--- config.mk ---
export PLATFORM = ihp-sg13g2
export DESIGN_NAME = bcd_button_counter_flat
export DESIGN_NICKNAME = d
export VERILOG_FILES = /design/src/rtl/bcd_button_counter_pkg.sv /design/src/rtl/bcd_button_counter_if.sv /design/src/rtl/bcd_button_counter_key_conditioner.sv /design/src/rtl/bcd_button_counter.sv /design/src/flat_wrapper.sv
export SDC_FILE = /design/constraint.sdc
export NUM_CORES = 1
export LEC_CHECK = 0
export ABC_CLOCK_PERIOD_IN_PS = 3400
export BUFFER_PORTS_ARGS = -buffer_cell sg13g2_buf_4
export CAP_MARGIN = 20
export CELL_PAD_IN_SITES_DETAIL_PLACEMENT = 2
export CELL_PAD_IN_SITES_GLOBAL_PLACEMENT = 2
export CORE_MARGIN = 20
export CORE_UTILIZATION = 43
export DETAILED_ROUTE_END_ITERATION = 8
export GPL_ROUTABILITY_DRIVEN = 0
export GPL_TIMING_DRIVEN = 1
export PLACE_DENSITY = 0.95
export SKIP_LAST_GASP = 1
export SLEW_MARGIN = 20
export SYNTH_ARGS = -nofsm -noshare
export SYNTH_HDL_FRONTEND = slang
export SYNTH_SLANG_ARGS = --single-unit
export TNS_END_PERCENT = 10
--- constraint.sdc ---
create_clock -name MAX10_CLK1_50 -period 3.4 [get_ports MAX10_CLK1_50]
set_input_delay 0.68 -clock MAX10_CLK1_50 [delete_from_list [all_inputs] [get_ports MAX10_CLK1_50]]
set_output_delay 0.68 -clock MAX10_CLK1_50 [all_outputs]
set_load 0.01 [all_outputs]
--- src/rtl/bcd_button_counter_pkg.sv ---
// Shared types and helpers for the BCD button counter: seven-segment encoding
// and counter sizing.
package bcd_button_counter_pkg;

  localparam logic [7:0] SEG_BLANK = 8'hFF;

  // Active-low a..g in bits 0..6, DP (bit 7) held off; non-decimal codes blank.
  function automatic logic [7:0] seg7_encode(input logic [3:0] digit);
    logic [7:0] seg;
    case (digit)
      4'd0:    seg = 8'hC0;
      4'd1:    seg = 8'hF9;
      4'd2:    seg = 8'hA4;
      4'd3:    seg = 8'hB0;
      4'd4:    seg = 8'h99;
      4'd5:    seg = 8'h92;
      4'd6:    seg = 8'h82;
      4'd7:    seg = 8'hF8;
      4'd8:    seg = 8'h80;
      4'd9:    seg = 8'h90;
      default: seg = SEG_BLANK;
    endcase
    return seg;
  endfunction

  // Width able to hold the largest of the three cycle counts (inclusive).
  function automatic int unsigned cnt_width(input int unsigned a,
                                            input int unsigned b,
                                            input int unsigned c);
    int unsigned m;
    m = a;
    if (b > m) m = b;
    if (c > m) m = c;
    return (m < 1) ? 1 : $clog2(m + 1);
  endfunction

endpackage

--- src/rtl/bcd_button_counter_if.sv ---
// Board-side pins of the BCD button counter: raw keys in, displays and count out.
interface bcd_button_counter_if #(
  parameter int unsigned DIGITS = 6
);
  logic [1:0]          KEY;
  logic [8*DIGITS-1:0] HEX;
  logic [4*DIGITS-1:0] count_bcd;
  logic                at_max;
  logic                at_min;

  modport master (output KEY, input HEX, count_bcd, at_max, at_min);
  modport slave  (input KEY, output HEX, count_bcd, at_max, at_min);
endinterface

--- src/rtl/bcd_button_counter_key_conditioner.sv ---
// One active-low key: 2-FF synchroniser, debounce, and press/auto-repeat pulses.
module key_conditioner
  import bcd_button_counter_pkg::*;
#(
  parameter int unsigned DEBOUNCE_CYCLES = 500000,
  parameter int unsigned REPEAT_DELAY    = 25000000,
  parameter int unsigned REPEAT_RATE     = 5000000
) (
  input  logic clk,
  input  logic rst,
  input  logic key,
  input  logic hold_clr,
  output logic level,
  output logic press,
  output logic repeat_ev
);

  localparam int unsigned CW = cnt_width(DEBOUNCE_CYCLES, REPEAT_DELAY, REPEAT_RATE);

  logic          sync1;
  logic          sync2;
  logic [CW-1:0] db_cnt;
  logic [CW-1:0] hold_cnt;
  logic          repeating;
  logic [CW-1:0] hold_thr_c;

  // First repeat waits the long delay, later ones the short rate.
  assign hold_thr_c = repeating ? CW'(REPEAT_RATE) : CW'(REPEAT_DELAY);

  always_ff @(posedge clk) begin
    if (rst) begin
      sync1     <= 1'b1;
      sync2     <= 1'b1;
      level     <= 1'b1;
      db_cnt    <= '0;
      hold_cnt  <= '0;
      repeating <= 1'b0;
      press     <= 1'b0;
      repeat_ev <= 1'b0;
    end else begin
      sync1     <= key;
      sync2     <= sync1;
      press     <= 1'b0;
      repeat_ev <= 1'b0;

      if (sync2 == level) begin
        db_cnt <= '0;
      end else if (db_cnt == CW'(DEBOUNCE_CYCLES)) begin
        db_cnt <= '0;
        level  <= sync2;
        press  <= ~sync2;
      end else begin
        db_cnt <= db_cnt + CW'(1);
      end

      // Hold timer only runs while this key alone is debounced-pressed.
      if (level || hold_clr) begin
        hold_cnt  <= '0;
        repeating <= 1'b0;
      end else if ((hold_cnt + CW'(1)) >= hold_thr_c) begin
        hold_cnt  <= '0;
        repeating <= 1'b1;
        repeat_ev <= 1'b1;
      end else begin
        hold_cnt <= hold_cnt + CW'(1);
      end
    end
  end

endmodule

--- src/rtl/bcd_button_counter.sv ---
// Two-key BCD up/down counter with wrap/saturate and active-low seven-segment
// outputs, one display per digit.
module bcd_button_counter
  import bcd_button_counter_pkg::*;
#(
  parameter int unsigned DIGITS          = 6,
  parameter int unsigned DEBOUNCE_CYCLES = 500000,
  parameter int unsigned REPEAT_DELAY    = 25000000,
  parameter int unsigned REPEAT_RATE     = 5000000,
  parameter bit          WRAP            = 1'b1,
  parameter bit          BLANK_LZ        = 1'b0
) (
  input  logic                 MAX10_CLK1_50,
  input  logic                 RESET,
  bcd_button_counter_if.slave  bus
);

  localparam int unsigned NW = 4 * DIGITS;
  localparam int unsigned HW = 8 * DIGITS;

  logic [1:0]    level;
  logic [1:0]    press;
  logic [1:0]    repeat_ev;
  logic          hold_clr_c;
  logic          inc_req_c;
  logic          dec_req_c;
  logic [NW-1:0] count;
  logic [NW-1:0] inc_val_c;
  logic [NW-1:0] dec_val_c;
  logic          inc_ovf_c;
  logic          dec_ovf_c;
  logic [HW-1:0] hex_c;
  logic [HW-1:0] hex_q;
  logic          lead_c;
  logic [3:0]    digit_c;
  logic          is_max_c;
  logic          at_max_q;
  logic          at_min_q;

  // Both keys held together suppresses auto-repeat on both.
  assign hold_clr_c = ~level[0] & ~level[1];

  for (genvar k = 0; k < 2; k++) begin : g_key
    key_conditioner #(
      .DEBOUNCE_CYCLES (DEBOUNCE_CYCLES),
      .REPEAT_DELAY    (REPEAT_DELAY),
      .REPEAT_RATE     (REPEAT_RATE)
    ) u_key (
      .clk       (MAX10_CLK1_50),
      .rst       (RESET),
      .key       (bus.KEY[k]),
      .hold_clr  (hold_clr_c),
      .level     (level[k]),
      .press     (press[k]),
      .repeat_ev (repeat_ev[k])
    );
  end

  assign inc_req_c = press[0] | repeat_ev[0];
  assign dec_req_c = press[1] | repeat_ev[1];

  // Ripple carry/borrow; the final carry flags overflow out of the top digit.
  always_comb begin
    inc_val_c = count;
    dec_val_c = count;
    inc_ovf_c = 1'b1;
    dec_ovf_c = 1'b1;
    for (int unsigned n = 0; n < DIGITS; n++) begin
      if (inc_ovf_c) begin
        if (count[4*n +: 4] == 4'd9) begin
          inc_val_c[4*n +: 4] = 4'd0;
        end else begin
          inc_val_c[4*n +: 4] = count[4*n +: 4] + 4'd1;
          inc_ovf_c = 1'b0;
        end
      end
      if (dec_ovf_c) begin
        if (count[4*n +: 4] == 4'd0) begin
          dec_val_c[4*n +: 4] = 4'd9;
        end else begin
          dec_val_c[4*n +: 4] = count[4*n +: 4] - 4'd1;
          dec_ovf_c = 1'b0;
        end
      end
    end
  end

  always_ff @(posedge MAX10_CLK1_50) begin
    if (RESET) begin
      count <= '0;
    end else if (inc_req_c && !dec_req_c) begin
      if (WRAP || !inc_ovf_c) count <= inc_val_c;
    end else if (dec_req_c && !inc_req_c) begin
      if (WRAP || !dec_ovf_c) count <= dec_val_c;
    end
  end

  // Scan from the top digit; leading zeros blank until the first non-zero digit.
  always_comb begin
    hex_c    = '0;
    lead_c   = 1'b1;
    digit_c  = '0;
    is_max_c = 1'b1;
    for (int n = int'(DIGITS) - 1; n >= 0; n--) begin
      digit_c = count[4*n +: 4];
      if (digit_c != 4'd9) is_max_c = 1'b0;
      if (BLANK_LZ && lead_c && (digit_c == 4'd0) && (n != 0)) begin
        hex_c[8*n +: 8] = SEG_BLANK;
      end else begin
        hex_c[8*n +: 8] = seg7_encode(digit_c);
        lead_c = 1'b0;
      end
    end
  end

  always_ff @(posedge MAX10_CLK1_50) begin
    if (RESET) begin
      for (int unsigned n = 0; n < DIGITS; n++) begin
        hex_q[8*n +: 8] <= (BLANK_LZ && (n != 0)) ? SEG_BLANK : seg7_encode(4'd0);
      end
      at_max_q <= 1'b0;
      at_min_q <= 1'b1;
    end else begin
      hex_q    <= hex_c;
      at_max_q <= is_max_c;
      at_min_q <= (count == '0);
    end
  end

  assign bus.count_bcd = count;
  assign bus.HEX       = hex_q;
  assign bus.at_max    = at_max_q;
  assign bus.at_min    = at_min_q;

endmodule

--- src/flat_wrapper.sv ---
// flat-port wrapper written by rule: the top's interface ports become plain ports
module bcd_button_counter_flat import bcd_button_counter_pkg::*;
#(
  parameter int unsigned DIGITS          = 6,
  parameter int unsigned DEBOUNCE_CYCLES = 500000,
  parameter int unsigned REPEAT_DELAY    = 25000000,
  parameter int unsigned REPEAT_RATE     = 5000000,
  parameter bit          WRAP            = 1'b1,
  parameter bit          BLANK_LZ        = 1'b0
)
  (MAX10_CLK1_50, RESET, bus_KEY, bus_HEX, bus_count_bcd, bus_at_max, bus_at_min);
  bcd_button_counter_if #(.DIGITS(DIGITS)) bus_i ();
  input  logic MAX10_CLK1_50;
  input  logic RESET;
  input wire logic [$bits(bus_i.KEY)-1:0] bus_KEY;
  output wire logic [$bits(bus_i.HEX)-1:0] bus_HEX;
  output wire logic [$bits(bus_i.count_bcd)-1:0] bus_count_bcd;
  output wire logic [$bits(bus_i.at_max)-1:0] bus_at_max;
  output wire logic [$bits(bus_i.at_min)-1:0] bus_at_min;
  assign bus_i.KEY = bus_KEY;
  assign bus_HEX = bus_i.HEX;
  assign bus_count_bcd = bus_i.count_bcd;
  assign bus_at_max = bus_i.at_max;
  assign bus_at_min = bus_i.at_min;
  bcd_button_counter #(.DIGITS(DIGITS), .DEBOUNCE_CYCLES(DEBOUNCE_CYCLES), .REPEAT_DELAY(REPEAT_DELAY), .REPEAT_RATE(REPEAT_RATE), .WRAP(WRAP), .BLANK_LZ(BLANK_LZ)) u_core (.MAX10_CLK1_50(MAX10_CLK1_50), .RESET(RESET), .bus(bus_i));
endmodule
==> results of run 1 <==
final cells by class:
cell class,count,area (um^2),share of cell area (%)
Tie cell,186,1350,6.12
Multi-Input combinational cell,849,8460,38.3
Clock inverter,12,65.3,0.296
Inverter,43,234,1.06
Timing Repair Buffer,153,1630,7.37
Clock buffer,49,1500,6.82
Sequential cell,180,8820,40.0
metal layers:
metal | vias up | GRT usage, % | part of all wire [%]
Metal1 | 4585 | - | -
Metal2 | 4480 | 27.8 | 59
Metal3 | 230 | 12.8 | 37
Metal4 | 3 | 0.412 | 3.5
Metal5 | - | 0 | 0.11
worst max-delay path, delay by kind of cell, from the launching register on:
family | cells | cell delay, ps
flops | 1 | 250
simple gates | 4 | 1260
buf+inv | 2 | 370
compound gates | 3 | 820
worst min path at each step:
stage	cells past startpoint	end	slack (ps)	from
after floorplan	1	u_core.g_key[1].u_key.press$_SDFF_PP0_	260	u_core.g_key[1].u_key.sync2$_SDFF_PP1_
final	1	u_core.g_key[1].u_key.sync2$_SDFF_PP1_	290	u_core.g_key[1].u_key.sync1$_SDFF_PP1_
after global placement	1	u_core.g_key[0].u_key.sync2$_SDFF_PP1_	270	u_core.g_key[0].u_key.sync1$_SDFF_PP1_
after detailed placement	1	u_core.g_key[1].u_key.sync2$_SDFF_PP1_	280	u_core.g_key[1].u_key.sync1$_SDFF_PP1_
after global routing	1	u_core.g_key[1].u_key.press$_SDFF_PP0_	300	u_core.g_key[1].u_key.sync2$_SDFF_PP1_
after CTS	1	u_core.g_key[1].u_key.sync2$_SDFF_PP1_	290	u_core.g_key[1].u_key.sync1$_SDFF_PP1_
power by group:
part | switching, mW | internal (mW)
Sequential | 0.00138 | 2.85
Clock | 0.743 | 1.41
Combinational | 0.0460 | 0.00632
logic make-up (layout without fill, tap and decap cells):
| logic type | after synthesis | in the layout | synth area share [%] |
|---|---|---|---|
| flops | 180 | 180 | 47.4 |
| xor+xnor | 110 | 110 | 8.58 |
| buf+inv | 175 | 257 | 7.19 |
| compound gates | 213 | 213 | 11.2 |
| mux | 4 | 4 | 0.390 |
| simple gates | 522 | 522 | 25.2 |
| other cells | 1 | 186 | 0.0390 |
sequential cells by signal, summed over array words and instances (netlist names):
register,cells
u_core.g_key.u_key.sync1,2
u_core.g_key.u_key.repeat_ev,2
u_core.g_key.u_key.sync2,2
u_core.bus.at_min,1
u_core.bus.count_bcd,24
u_core.g_key.u_key.hold_cnt,50
u_core.g_key.u_key.db_cnt,50
u_core.bus.HEX,42
u_core.bus.at_max,1
u_core.g_key.u_key.level,2
u_core.g_key.u_key.repeating,2
u_core.g_key.u_key.press,2
placed cells by master, fill, tap and decap left out, types with 2 or more instances in the layout:
master	instances
and4_1	14
nor2_1	160
nor3_2	7
nor4_1	33
a221oi_1	14
mux2_1	4
nand3b_1	2
buf_8	33
buf_16	16
a22oi_1	24
nand4_1	44
inv_1	55
nand2_1	76
and2_1	26
xor2_1	63
and3_1	10
a21oi_1	87
nand3_1	52
nand2b_1	12
nor4_2	3
a21o_1	11
nor3_1	47
buf_1	82
tiehi	186
o21ai_1	77
xnor2_1	47
or4_1	2
buf_4	71
nor2b_1	10
dfrbpq_1	180
or2_1	16
or3_1	7
through the flow:
step / instance area [um^2] / cells
global route: 22100 / 1472
detailed placement: 20500 / 1411
finish: 22100 / 1472
CTS: 22100 / 1472
floorplan: 20000 / 1390
global placement: 20500 / 1411
==> impl_metrics.py, run 1 <==
metrics = {
    "logic_synthesis": {
        "ys_types": 33,
        "synth_top_area_share_pct": 47.4,
        "synth.avg_cell_area_um2": 15.5,
        "synth_area_leader_cell": "dfrbpq_1",
        "yosysSeqAreaShare_pct": 47.4,
        "ys_warn_count": 7,
        "synthTopCellsByCount": "180 x dfrbpq_1, 160 x nor2_1, 109 x buf_1",
        "synth_flop_cell": "dfrbpq_1",
        "synth.area.top_cells": "dfrbpq_1 47%, nor2_1 6.2%, xor2_1 4.9%, buf_1 4.2%, a21oi_1 4.2%",
        "ys_seq_elements": 180,
        "synthCells": 1205,
        "synth_most_common_cell": "dfrbpq_1",
        "syn_area_mm2": 0.0186,
    },
    "drt": {
        "antenna_left": 0,
        "dr_wl_metal4_um": 1600,
        "via_count": 9298,
        "routedWlPerCell_um": 30.8,
        "drt_iter0_markers": 678,
        "wl_metal2_um": 26800,
        "vias_per_cell": 6.32,
        "drt-pass1-iter-count": 4,
        "drc": 0,
        "drt-total-wl_um": 45300,
        "routed-wl-metal3_um": 16900,
    },
    "setup_path": {
        "r2r_slack_ps": 540,
        "worstRegToRegCells": 9,
        "endpoint_kind": "flip-flop",
        "required_ps": 3640,
        "worst_path_max_delay_cell": "nand4_1",
        "worstPathArrival_ps": 3100,
        "critical_path_class": "reg -> reg",
        "worst_setup_path_start_kind": "flip-flop",
        "crit_start": "u_core.g_key[1].u_key.hold_cnt[8]$_SDFF_PP0_",
        "r2r-end": "u_core.g_key[1].u_key.hold_cnt[3]$_SDFF_PP0_",
        "cp_cell_sequence": "nand4_1 > nor4_2 > and4_1 > a221oi_1 > a221oi_1 > o21ai_1 > buf_1 > buf_1 > nor3_1",
        "slowest_delay_ps": 390,
        "reg2reg_from": "u_core.g_key[1].u_key.hold_cnt[8]$_SDFF_PP0_",
        "crit_end": "u_core.g_key[1].u_key.hold_cnt[3]$_SDFF_PP0_",
        "cp_max_fo": 8,
    },
    "global_routing": {
        "grt_pass1_wl_um": 71100,
        "antenna_found_initial": 0,
        "grt_pass1_vias": 9755,
        "grt_max_degree": 17,
        "grt_use_total_pct": 9.80,
        "grt_overflow": 0,
    },
    "sta": {
        "min_period_ps": 2860,
        "clock_skew_ps": 30.1,
        "drv_fanout": 1,
        "fin_crit_sh_pct": 84.0,
        "max_freq_mhz": 350,
        "worst_pin_slew_ps": 451,
        "setup_tns_ps": 0,
        "hold_ws_ps": 289,
        "final_max_slew_viol_count": 0,
        "finalWorstSetupSlack_ps": 544,
        "rsz0062_at_grt": "false",
        "setup_viol": 0,
        "hold_violations": 0,
        "relSlewSlack_pct": 82.0,
    },
    "power_and_ir_drop": {
        "leakage_nw": 1360,
        "p_per_area_mw_per_mm2": 229,
        "ir_drop_mv": 5.58,
        "power_mw": 5.06,
    },
    "floorplan": {
        "rows": 54,
        "die_w_um": 248,
        "ios": 78,
        "start_util_pct": 43.9,
        "taps": 0,
        "die-area_mm2": 0.0615,
        "die-height_um": 248,
        "coreArea_mm2": 0.0424,
    },
    "layout": {
        "nets": 1466,
        "antenna_cells": 0,
        "n_fill_cell": 2660,
        "layout-drive-gt1-share_pct": 8.90,
        "syn2layout_area_growth_pct": 18.4,
        "post-route-util_pct": 52.0,
    },
    "clocking": {
        "cts_buffer_depth": 3,
        "ctsResizeCount": 0,
        "cts_root_buf": "buf_8",
        "cts_max_level": 5,
        "post-cts-setup-buffer-count": 0,
        "numCtsBuffers": 49,
        "clock_latency_ps": 400,
        "hold_buffers": 0,
        "cts_sinks": 180,
        "clk_pin_slew_ps": 30,
        "cts_tree": "built",
    },
    "placed_design": {
        "place_ws_ps": 658,
        "io_buffers": 71,
        "dp_hpwl_um": 29200,
    },
    "status": {
        "status": "finished, violations left",
        "violations": "max-fanout violations",
    },
    "job": {
        "cap_violations": 0,
    },
    "min_path": {
        "hold_class": "reg -> reg",
    },
}
Power figures use the tool's default switching activity.
==> run 2, diff against run 1 <==
ABC_AREA = 1   (was unset)
ABC_CLOCK_PERIOD_IN_PS = 2800   (was 3400)
CORE_UTILIZATION = 40   (was 43)
PLACE_DENSITY = 0.91   (was 0.95)
clock period = 2.8 ns   (was 3.4 ns; I/O delays follow)
==> run 2 against run 1 <==
Net effect:
- the flow finishes with violations (max-fanout violations, negative setup slack)
- sequential cell count is the same
- die area down 4.6%
- critical path depth up 11
- synthesized area decreased by 12%
- register-to-register slack got worse by 570 ps
- utilization down 0.053 points
- highest routed layer is now Metal4
- first-iteration DRC count decreased by 51%
- synthesized cell count fell by 13%
- clock power grew 19%
==> impl_metrics.py, run 2 <==
metrics = {
    "floorplan": {
        "die-height_um": 242,
        "coreArea_mm2": 0.0397,
        "start_util_pct": 41.2,
        "rows": 52,
        "ios": 78,
        "die_w_um": 242,
        "taps": 0,
        "die-area_mm2": 0.0587,
    },
    "setup_path": {
        "reg2reg_from": "u_core.g_key[0].u_key.hold_cnt[0]$_SDFF_PP0_",
        "crit_family": "simple AND/OR/NAND/NOR gates",
        "worstPathArrival_ps": 3070,
        "r2r-end": "u_core.g_key[0].u_key.hold_cnt[24]$_SDFF_PP0_",
        "required_ps": 3050,
        "critPathBufInv": 2,
        "crit_end": "u_core.g_key[0].u_key.hold_cnt[24]$_SDFF_PP0_",
        "cp_num_cells": 20,
        "worst_setup_path_start_kind": "flip-flop",
        "slowest_delay_ps": 220,
        "endpoint_kind": "flip-flop",
        "r2r_slack_ps": -20,
        "worstRegToRegCells": 20,
        "crit_top_cell": "nand2_2",
        "crit_start": "u_core.g_key[0].u_key.hold_cnt[0]$_SDFF_PP0_",
        "worst_path_max_delay_cell": "nand4_1",
        "critical_path_class": "reg -> reg",
        "cp_cell_sequence": "nand3_1 > nor3_2 > nand4_1 > nor2_2 > nand2_2 > nor2_2 > nand2_2 > nor2b_2 > nand2_2 > nor2b_2 > nand3_1 > nor3_2 > nand3_1 > xnor2_1 > buf_1 > nand2b_2 > nand2_2 > nand2_2 > buf_4 > nor2b_2",
        "cp_max_fo": 5,
    },
    "layout": {
        "syn2layout_area_growth_pct": 26.0,
        "layout-drive-gt1-share_pct": 16.3,
        "n_fill_cell": 2501,
        "final_common_cell": "tiehi",
        "nets": 1395,
        "post-route-util_pct": 51.9,
        "layout_common_cells": "186 x tiehi, 176 x dfrbpq_1, 145 x inv_1",
        "antenna_cells": 0,
    },
    "sta": {
        "finalWorstSetupSlack_ps": -24.3,
        "setup_viol": 25,
        "worst_pin_slew_ps": 431,
        "min_period_ps": 2820,
        "final_max_slew_viol_count": 0,
        "clock_skew_ps": 5.92,
        "max_freq_mhz": 354,
        "drv_fanout": 1,
        "rsz0062_at_grt": "true",
        "setup_tns_ps": -329,
        "hold_violations": 0,
        "fin_crit_sh_pct": 101,
        "relSlewSlack_pct": 82.8,
    },
    "power_and_ir_drop": {
        "ir_drop_mv": 13.3,
        "seq_power_share_pct": 56.9,
        "switching_share_pct": 14.9,
        "p_per_area_mw_per_mm2": 295,
        "p_clk_share_pct": 42.1,
        "p_sw_mw": 0.903,
        "leakage_nw": 1280,
        "combPwrFrac_pct": 1.0,
        "p_int_mw": 5.18,
    },
    "job": {
        "cap_violations": 0,
    },
    "logic_synthesis": {
        "ys_warn_count": 7,
        "synth_top_area_share_pct": 53.9,
        "syn_area_mm2": 0.0164,
        "synthCells": 1045,
        "synthTopCellsByCount": "180 x dfrbpq_1, 133 x inv_1, 132 x nor2_1",
        "synth_flop_cell": "dfrbpq_1",
        "synth.area.top_cells": "dfrbpq_1 54%, nor2_1 5.9%, nand2_1 5.7%, inv_1 4.4%, a21oi_1 4.0%",
        "ys_seq_elements": 180,
        "ys_types": 34,
        "synth.avg_cell_area_um2": 15.7,
        "yosysSeqAreaShare_pct": 53.9,
        "synth_area_leader_cell": "dfrbpq_1",
        "synth_most_common_cell": "dfrbpq_1",
    },
    "drt": {
        "drt-pass1-iter-count": 4,
        "drt_iter0_markers": 334,
        "vias_per_cell": 5.30,
        "drc": 0,
        "drt-total-wl_um": 34200,
        "routedWlPerCell_um": 24.4,
        "via_count": 7426,
        "antenna_left": 0,
    },
    "global_routing": {
        "grt_pass1_vias": 7987,
        "grt_overflow": 0,
        "grt_max_degree": 17,
        "grt_use_total_pct": 7.57,
        "grt_pass1_wl_um": 52900,
        "antenna_found_initial": 0,
    },
    "status": {
        "status": "finished, violations left",
        "violations": "max-fanout violations, negative setup slack",
    },
    "clocking": {
        "numCtsBuffers": 49,
        "cts_sinks": 180,
        "cts_buffer_depth": 3,
        "cts_tree": "built",
        "hold_buffers": 0,
        "cts_max_level": 5,
        "clk_pin_slew_ps": 30,
        "clock_latency_ps": 370,
        "cts_root_buf": "buf_8",
    },
    "placed_design": {
        "dp_hpwl_um": 24600,
        "io_buffers": 71,
        "place_ws_ps": 1.79,
    },
    "min_path": {
        "hold_class": "reg -> reg",
    },
}
-- run 2: changes by cell type in the layout (fill, tap and decap cells not counted), sizes merged, moves of 15 or more --
cell / delta
inv: +90
nand2: +67
nor2b: +55
xor2: -55
nand4: -33
nor4: -31
o21ai: -26
and2: -24
a22oi: -17
or2: -16
nor3: +15
-- run 2: routing by layer --
metal | wire, um | vias up | global-route usage [%]
Metal4 | 338 | 0 | 0.0446
Metal3 | 12400 | 63 | 10.4
Metal2 | 21500 | 3351 | 21.0
Metal5 | 0 | - | 0
Metal1 | - | 4012 | -
-- run 2: layout make-up --
cell class / count / area, um^2 / share of cell area, %
Inverter: 133 / 724 / 3.51
Tie cell: 186 / 1350 / 6.54
Clock buffer: 49 / 1500 / 7.29
Clock inverter: 12 / 65.3 / 0.317
Sequential cell: 180 / 8830 / 42.8
Timing Repair Buffer: 149 / 1690 / 8.21
Multi-Input combinational cell: 692 / 6460 / 31.3
-- run 2: power groups by stage --
stage	combinational (mW)	sequential, mW	clock (mW)
final	0.0600	3.46	2.56
after global routing	0.0711	3.46	2.72
after CTS	0.0531	3.46	2.60
after detailed placement	0.0528	3.49	0
after global placement	0.0522	3.49	0
after floorplan	0.0439	3.49	0
-- run 2: per-stage QoR --
stage	hold slack (ps)	cells	total power [mW]	instance area [um^2]
2_1_floorplan	246	1230	3.54	17700
3_5_place_dp	260	1298	3.55	18600
3_3_place_gp	254	1298	3.54	18600
5_1_grt	276	1401	6.25	20600
4_1_cts	260	1359	6.11	20200
6_report	265	1401	6.08	20600
-- run 2: cell families after synthesis --
| logic type | share of synthesized area [%] |
|---|---|
| multiplexers | 0.111 |
| AO/OA/AOI/OAI | 7.93 |
| AND/OR/NAND/NOR | 27.0 |
| XOR/XNOR | 3.99 |
| buffers and inverters | 7.04 |
| other | 0.0443 |
| flip-flops | 53.9 |
-- run 2: timing repair --
| item | CTS | global route |
|---|---|---|
| pin swaps | 0 | 21 |
| gates resized for setup | 4 | 31 |
| setup endpoints to repair | 25 | 58 |
| setup buffers | 0 | 42 |
-- run 2: worst min-delay path by stage --
stage	from	to	slack (ps)	cells past startpoint
6_report	u_core.g_key[1].u_key.sync1$_SDFF_PP1_	u_core.g_key[1].u_key.sync2$_SDFF_PP1_	260	1
5_1_grt	u_core.g_key[1].u_key.sync1$_SDFF_PP1_	u_core.g_key[1].u_key.sync2$_SDFF_PP1_	280	1
4_1_cts	u_core.g_key[1].u_key.sync1$_SDFF_PP1_	u_core.g_key[1].u_key.sync2$_SDFF_PP1_	260	1
3_5_place_dp	u_core.g_key[1].u_key.sync1$_SDFF_PP1_	u_core.g_key[1].u_key.sync2$_SDFF_PP1_	260	1
3_3_place_gp	u_core.g_key[0].u_key.sync1$_SDFF_PP1_	u_core.g_key[0].u_key.sync2$_SDFF_PP1_	250	1
2_1_floorplan	u_core.g_key[0].u_key.db_cnt[0]$_SDFF_PP0_	u_core.g_key[0].u_key.db_cnt[0]$_SDFF_PP0_	250	1
==> run 3, diff against run 2 <==
ABC_CLOCK_PERIOD_IN_PS = 3350   (was 2800)
CORE_UTILIZATION = 43   (was 40)
PLACE_DENSITY = 0.95   (was 0.91)
clock period = 3.35 ns   (was 2.8 ns; I/O delays follow)
==> run 3 against run 2 <==
Net effect:
- the run ends with max-fanout violations unresolved
- total power fell by 16%
- sequential cell count is the same
- routed wire length up 15%
- die area fell by 5.8%
- highest routed layer unchanged
==> impl_metrics.py, run 3 (synthesis gave the netlist of run 2 again) <==
metrics = {
    "status": {
        "status": "finished, violations left",
        "violations": "max-fanout violations",
    },
    "sta": {
        "drv_fanout": 1,
        "rsz0062_at_grt": "true",
        "hold_violations": 0,
        "clock_skew_ps": 8.30,
        "setup_viol": 0,
        "final_max_slew_viol_count": 0,
        "max_freq_mhz": 322,
        "relSlewSlack_pct": 83.5,
        "worst_pin_slew_ps": 414,
        "min_period_ps": 3100,
        "fin_crit_sh_pct": 92.7,
    },
    "job": {
        "cap_violations": 0,
    },
    "layout": {
        "final_common_cell": "tiehi",
        "antenna_cells": 0,
        "multi_input_area_mm2": 0.00640,
        "nets": 1356,
        "final_cell_area_mm2": 0.0202,
        "fin_cells": 1362,
        "layout-drive-gt1-share_pct": 15.0,
        "ff_latch_area_mm2": 0.00882,
        "n_fill_cell": 2302,
        "syn2layout_area_growth_pct": 23.3,
        "layout_common_cells": "186 x tiehi, 180 x dfrbpq_1, 145 x inv_1",
    },
    "placed_design": {
        "placement.cell_area_mm2": 0.0185,
        "dpl.cell_count": 1292,
        "dp_hpwl_um": 25600,
        "io_buffers": 71,
    },
    "drt": {
        "drc": 0,
        "via_count": 7728,
        "drt_iter0_markers": 353,
        "vias_per_cell": 5.67,
        "drt-total-wl_um": 39500,
        "drt-pass1-iter-count": 4,
        "antenna_left": 0,
        "routedWlPerCell_um": 29.0,
    },
    "power_and_ir_drop": {
        "power_mw": 5.10,
        "ir_drop_mv": 4.03,
        "p_per_area_mw_per_mm2": 253,
        "leakage_nw": 1120,
    },
    "floorplan": {
        "die-area_mm2": 0.0553,
        "coreArea_mm2": 0.0368,
        "die_w_um": 235,
        "die-height_um": 235,
        "ios": 78,
        "taps": 0,
        "rows": 50,
        "start_util_pct": 44.4,
    },
    "clocking": {
        "cts_max_level": 5,
        "cts_tree": "built",
        "cts_buffer_depth": 3,
        "numCtsBuffers": 49,
        "clock_latency_ps": 380,
        "clk_pin_slew_ps": 30,
        "cts_sinks": 180,
        "cts_root_buf": "buf_8",
    },
    "global_routing": {
        "grt_pass1_wl_um": 61500,
        "grt_max_degree": 17,
        "grt_use_total_pct": 9.60,
        "grt_pass1_vias": 8381,
        "antenna_found_initial": 0,
        "grt_overflow": 0,
    },
    "setup_path": {
        "endpoint_kind": "flip-flop",
        "critical_path_class": "reg -> reg",
        "worstPathArrival_ps": 3340,
        "required_ps": 3580,
        "worst_setup_path_start_kind": "flip-flop",
        "cp_max_fo": 6,
    },
    "min_path": {
        "hold_class": "reg -> reg",
    },
}
==> run 3: critical path, stage by stage (launching register included) <==
cell	delay, ps
dfrbpq_1	230
nand2_2	80
nor2_2	90
nand2_2	80
nor2_2	100
nand3_1	190
nor3_2	180
nand4_1	150
buf_2	110
nor3_2	120
nand3_1	200
nor3_2	200
nand3_1	190
nor2_2	110
nand2_1	90
xor2_1	170
nand2_1	130
nand2_2	80
nand3_1	90
buf_4	110
buf_1	150
nor2b_1	120
==> run 3: power by group <==
| group | internal, mW | switching [mW] |
|---|---|---|
| clock | 1.43 | 0.724 |
| combinational | 0.00694 | 0.0484 |
| sequential | 2.89 | 0.00117 |
| total | 4.33 | 0.773 |
==> run 3: cell type report <==
class	instances	area share, %
clock buffer	49	7.45
clock inverter	12	0.323
inverter	133	3.59
multi-input combinational	692	31.7
sequential	180	43.7
tie	186	6.69
timing repair buffer	110	6.57
==> run 3: metrics by stage <==
| step | hold WS [ps] | TNS [ps] | setup slack [ps] | util (%) |
|---|---|---|---|---|
| 2_1_floorplan | 246 | 0 | 909 | - |
| 3_3_place_gp | 255 | 0 | 429 | 50.3 |
| 4_1_cts | 282 | 0 | 111 | 54.6 |
| 5_1_grt | 305 | -1250 | -85.7 | 54.8 |
| 6_report | 281 | 0 | 246 | 54.8 |
| 3_5_place_dp | 261 | 0 | 202 | 50.3 |
==> run 3: what timing repair did <==
item,in CTS,in global routing
endpoints found under the setup margin,8,49
endpoints found under the hold margin,0,0
hold buffers,0,0
setup buffers,2,7
pin swaps,0,3
gates resized for setup,0,3
==> run 3: final timing paths <==
| check | start | endpoint | slack [ps] | cells after the start |
|---|---|---|---|---|
| worst max-delay path | u_core.g_key[1].u_key.hold_cnt[0]$_SDFF_PP0_ | u_core.g_key[1].u_key.hold_cnt[11]$_SDFF_PP0_ | 250 | 21 |
| worst min-delay path | u_core.g_key[1].u_key.sync1$_SDFF_PP1_ | u_core.g_key[1].u_key.sync2$_SDFF_PP1_ | 280 | 1 |
| worst max register to register | u_core.g_key[1].u_key.hold_cnt[0]$_SDFF_PP0_ | u_core.g_key[1].u_key.hold_cnt[11]$_SDFF_PP0_ | 250 | 21 |
| worst min register to register | u_core.g_key[1].u_key.sync1$_SDFF_PP1_ | u_core.g_key[1].u_key.sync2$_SDFF_PP1_ | 280 | 1 |
==> run 3: metal layers <==
layer   wire [um]  vias up  track usage (%)
Metal2      24700     3682             28.0
Metal5          0        -                0
Metal1          -     3925                -
Metal3      13700      121             11.9
Metal4       1080        0            0.325
